**config.mk**
```make
export PLATFORM = asap7
export DESIGN_NAME = ms_tick_debounce
export DESIGN_NICKNAME = d
export VERILOG_FILES = /design/src/rtl/ms_tick_debounce.sv
export SDC_FILE = /design/constraint.sdc
export NUM_CORES = 1
export LEC_CHECK = 0
export ABC_AREA = 1
export BUFFER_PORTS_ARGS = -buffer_cell BUFx2_ASAP7_75t_R
export CAP_MARGIN = 5
export CORE_MARGIN = 1.2
export CORE_UTILIZATION = 25
export CORNER = WC
export DETAILED_ROUTE_END_ITERATION = 10
export GPL_ROUTABILITY_DRIVEN = 0
export HOLD_SLACK_MARGIN = 10.0
export SYNTH_ARGS = -nofsm -noshare
export SYNTH_HDL_FRONTEND = slang
export SYNTH_SLANG_ARGS = --single-unit
```
**constraint.sdc**
```tcl
# times in ps, capacitances in fF
create_clock -name clk -period 380 [get_ports clk]
set_input_delay 57 -clock clk [delete_from_list [all_inputs] [get_ports clk]]
set_output_delay 57 -clock clk [all_outputs]
set_load 2 [all_outputs]
```
**src/rtl/ms_tick_debounce.sv**
```systemverilog
// 1 ms timebase (square wave + tick) and pushbutton debouncer with press one-shot.
// Optional BTN_ACTIVE_LOW_EN: treat a low pin level as pressed.
module ms_tick_debounce #(
    parameter int DIV         = 50000,
    parameter int DEBOUNCE_MS = 8
) (
    input  logic clk,
    input  logic rst_n,
    input  logic btn,
    output logic clk_1ms,
    output logic tick_1ms,
    output logic btn_level,
    output logic btn_press
);

    localparam int HALF = DIV / 2;
    localparam int CW   = $clog2(DIV);

    logic [CW-1:0]          cnt_q, cnt_d;
    logic                   clk_1ms_q, clk_1ms_d;
    logic                   tick_q, tick_d;
    logic                   sync1_q, sync1_d;
    logic                   sync2_q, sync2_d;
    logic [DEBOUNCE_MS-1:0] sh_q, sh_d;
    logic                   level_q, level_d;
    logic                   press_q, press_d;
    logic                   btn_in;
    logic                   wrap;
    logic                   strobe;

`ifdef BTN_ACTIVE_LOW_EN
    // Inverted ahead of the synchronizer, so reset zeros mean "pin high".
    assign btn_in = ~btn;
`else
    assign btn_in = btn;
`endif

    assign wrap   = (cnt_q == CW'(DIV - 1));
    assign strobe = (cnt_q == CW'(HALF - 1));

    always_comb begin
        cnt_d     = wrap ? '0 : cnt_q + 1'b1;
        clk_1ms_d = clk_1ms_q;
        tick_d    = wrap;
        sync1_d   = btn_in;
        sync2_d   = sync1_q;
        sh_d      = sh_q;
        level_d   = level_q;
        press_d   = press_q;
        if (wrap) begin
            clk_1ms_d = 1'b1;
        end
        if (strobe) begin
            clk_1ms_d = 1'b0;
            sh_d      = {sh_q[DEBOUNCE_MS-2:0], sync2_q};
            if (&sh_d) begin
                level_d = 1'b1;
            end else if (~|sh_d) begin
                level_d = 1'b0;
            end
            // Set on a rising level, cleared at the next falling edge.
            press_d = level_d & ~level_q;
        end
    end

    always_ff @(posedge clk or negedge rst_n) begin
        if (!rst_n) begin
            cnt_q     <= '0;
            clk_1ms_q <= 1'b0;
            tick_q    <= 1'b0;
            sync1_q   <= 1'b0;
            sync2_q   <= 1'b0;
            sh_q      <= '0;
            level_q   <= 1'b0;
            press_q   <= 1'b0;
        end else begin
            cnt_q     <= cnt_d;
            clk_1ms_q <= clk_1ms_d;
            tick_q    <= tick_d;
            sync1_q   <= sync1_d;
            sync2_q   <= sync2_d;
            sh_q      <= sh_d;
            level_q   <= level_d;
            press_q   <= press_d;
        end
    end

    assign clk_1ms   = clk_1ms_q;
    assign tick_1ms  = tick_q;
    assign btn_level = level_q;
    assign btn_press = press_q;

endmodule

```
==> results by group <==
Critical path
  – CP Class: reg2reg
  – Data required time of the worst path: about 420 ps
  – Worst setup path endpoint: sh_q[2]$_DFFE_PN0P_
  – Critical path launch point: cnt_q[8]$_DFF_PN0_
  – Crit Reg-Reg Startpoint: cnt_q[8]$_DFF_PN0_
  – R2R Setup Slk: 16 ps
  – Arr. time, crit path: between 400 and 500 ps
  – Slowest CP cell: DFFASRHQNx1
  – Worst Reg-to-Reg Cells: 6
  – Crit-path most repeated cell: NAND2x2
  – Max FO, Critical Path: 10
  – Crit end category: flop
  – Crit path launch type: flop
  – Worst stage delay on the critical path: around 130 ps
  – CP Cell Sequence: NOR2x2 -> AND3x2 -> NAND2x2 -> INVx5 -> NAND2x2 -> OAI21x1
  – Capturing point of the worst reg2reg path: sh_q[2]$_DFFE_PN0P_

Timing
  – F_max: approximately 2700 MHz
  – Slew margin rel.: around two fifths
  – Final Cycle Share: a little over nine tenths
  – Minimum clock period: between 300 and 400 ps
  – Setup violations, final: 0
  – Setup tns final: 0 ps
  – Measured slew at the worst slew-check pin: between 150 and 200 ps
  – Final Hold Fails: 0
  – Max Slew Vio Count: 0
  – Setup Skew: ~8.6 ps
  – RSZ-0062 raised after global routing: false

Detailed routing
  – # DRC: 0
  – Vias: approximately 1,600
  – Post-route ant nets: 0
  – Routed wl M4: 23 µm
  – Vias/cell: around 5.1
  – DRT M2 WL: 186 µm
  – DRT Pass-1 Iters: 4
  – Initial DRC count: 4
  – Routed WL: approximately 410 µm
  – DR WL/cell: roughly 1.3 µm
  – M3 Wirelength: 195 µm

Clock tree
  – Reg clk slew, reported paths: around 45 ps
  – H-Tree Depth: 2
  – Root Buffer: BUFx2
  – Clock latency at the later pin of the worst-skew pair: between 70 and 80 ps
  – Post-CTS Setup Bufs: 0
  – Clock Sinks: 29
  – CTS tree: done
  – CTS max path bufs: 2
  – Total CTS buffers: 5

Layout
  – Final core occ: between 30% and 40%
  – Final nets: ~240
  – Number of diodes: 0
  – Fraction of layout cells with a size suffix above 1: between 20% and 30%
  – Most frequent cells in the layout: DFFASRHQNx1, TIEHIx1, NOR2x1
  – FILL cells: 491
  – Area growth from synthesis to final layout: 17.4%
  – Final Cell Area: 31.9 µm²

Die
  – Die width: 12.8 µm
  – Starting density of the core: roughly 26%
  – Boundary pin count: 7
  – Die ar.: 165 µm²
  – Die Y: around 13 µm
  – Core box area: around 110 µm²
  – Row Count: 38

Placed design
  – Port Buffers: 6
  – Dpl hpwl: about 340 µm
  – Placed cell area: between 30 and 40 µm²

Global routing
  – First-pass GRT wire length: between 700 and 800 µm
  – M2 global-route usage: a little over 8%
  – GRT Overall Usage: 3.52%
  – GR peak layer: M2
  – M4 Usage GRT: under 10%
  – Overflow left after global routing: 0
  – M3 global-route usage: roughly 6.5%
  – Largest net degree at the start of global routing: 30
  – Vias in the first global route: between 1,500 and 2,000

Logic synthesis
  – YS warnings: 1
  – Synth Register Bits: 29
  – Post-Syn Instances: approximately 190
  – Unique masters post-synth: 26
  – Synthesized cell area: between 20 and 30 µm²
  – Mean Syn Cell Area: approximately 0.14 µm²
  – Post-synthesis sequential area ratio: between 40% and 50%

Power and ir drop
  – Power, Total: approximately 90 µW
  – Power per cell area: ~2800 mW/mm²
  – P_leak: ~0.34 µW
  – Worst vdd ir: between 700 and 800 µV

Status
  – Status: complete, no violations

Worst hold path
  – HP Class: in2async

Run
  – # Max-Cap Violations: 0
-- metal layers --
layer  vias to the layer above  share of wire (%)
M1                         668                  -
M2                         896                 45
M3                          50                 47
M4                          11                5.6
M5                           0                2.2
M6                           0                  0
M7                           -                  0
-- critical path, delay by kind of cell (launching register included) --
family / cells / cell delay [ps]
AOI/OAI and AO/OA: 1 / 23
buffers and inverters: 1 / 19
DFF: 1 / 133
and+or+nand+nor: 4 / 154
-- logic make-up (layout without fill, tap and decap cells) --
group / Yosys count / in the layout / share of synthesized area [%]
and+or+nand+nor: 91 / 91 / 34.2
DFF: 29 / 29 / 40.4
other: 1 / 29 / 0.161
xor gates and xnor gates: 8 / 8 / 4.71
buffers and inverters: 31 / 53 / 7.50
AOI/OAI and AO/OA: 31 / 31 / 13.1
-- cells in the mapped netlist --
cell type,count,area share [%]
INVx1,23,3.7
NAND3x1,4,2.4
AO21x1,2,0.64
INVx4,1,0.32
NAND3x2,1,1.1
XNOR2x2,2,1.2
AND4x1,5,1.9
OAI21x1,21,9.0
INVx2,1,0.21
AND3x2,2,0.75
TIEHIx1,1,0.16
BUFx12f,2,1.9
AND2x2,11,3.5
AND3x1,5,1.6
DFFASRHQNx1,29,40
AOI21x1,8,3.4
AND2x4,1,0.54
AND4x2,3,1.3
BUFx3,3,0.96
XOR2x2,6,3.5
NAND2x2,4,2.1
NAND2x1,22,7.1
NOR2x1,27,8.7
INVx5,1,0.37
NOR3x1,1,0.59
NOR2x2,5,2.7
-- metrics by stage --
step	cells	setup WS, ps	hold WS [ps]
final	317	15.5	9.44
after global routing	317	4.14	14.1
after CTS	317	12.7	11.5
after detailed placement	307	21.5	63.9
after global placement	307	26.1	64.2
after floorplan	219	30.2	28.8
-- worst min-delay path by stage --
stage / start / depth (start not counted) / end / slack, ps
6_report: rst_n / 1 / cnt_q[11]$_DFF_PN0_ / 9
5_1_grt: rst_n / 1 / cnt_q[4]$_DFF_PN0_ / 14
4_1_cts: rst_n / 1 / cnt_q[11]$_DFF_PN0_ / 11
3_5_place_dp: btn / 1 / sync1_q$_DFF_PN0_ / 64
3_3_place_gp: btn / 1 / sync1_q$_DFF_PN0_ / 64
2_1_floorplan: rst_n / 0 / btn_level$_DFFE_PN0P_ / 29
-- power breakdown --
part           internal (µW)  total, µW  switching (µW)
Combinational          0.518       3.97            3.18
Clock                   20.2       44.3            24.1
Sequential              41.8       42.1           0.215
Total                   62.5       90.3            27.5
-- repair_timing --
action,in CTS,in global routing
setup endpoints to repair,0,0
endpoints found under the hold margin,1,0
resized for setup,0,0
hold buffers,2,0
-- final cells by class --
| class | instances | area, µm² | area share [%] |
|---|---|---|---|
| Clock buffer | 7 | 0.612 | 1.92 |
| Sequential cell | 29 | 11.0 | 34.4 |
| Tie cell | 29 | 1.27 | 3.97 |
| Clock inverter | 1 | 0.0729 | 0.228 |
| Tap cell | 76 | 2.22 | 6.94 |
| Multi-Input combinational cell | 130 | 14.1 | 44.3 |
| Timing Repair Buffer | 19 | 1.39 | 4.34 |
| Inverter | 26 | 1.25 | 3.93 |
-- sequential cells by signal, summed over array words and instances (netlist names) --
| name | cells |
|---|---|
| sh_q | 7 |
| tick_1ms | 1 |
| sync2_q | 1 |
| sync1_q | 1 |
| clk_1ms | 1 |
| btn_press | 1 |
| btn_level | 1 |
| cnt_q | 16 |
Note: power is estimated with default switching activity, not from simulation.
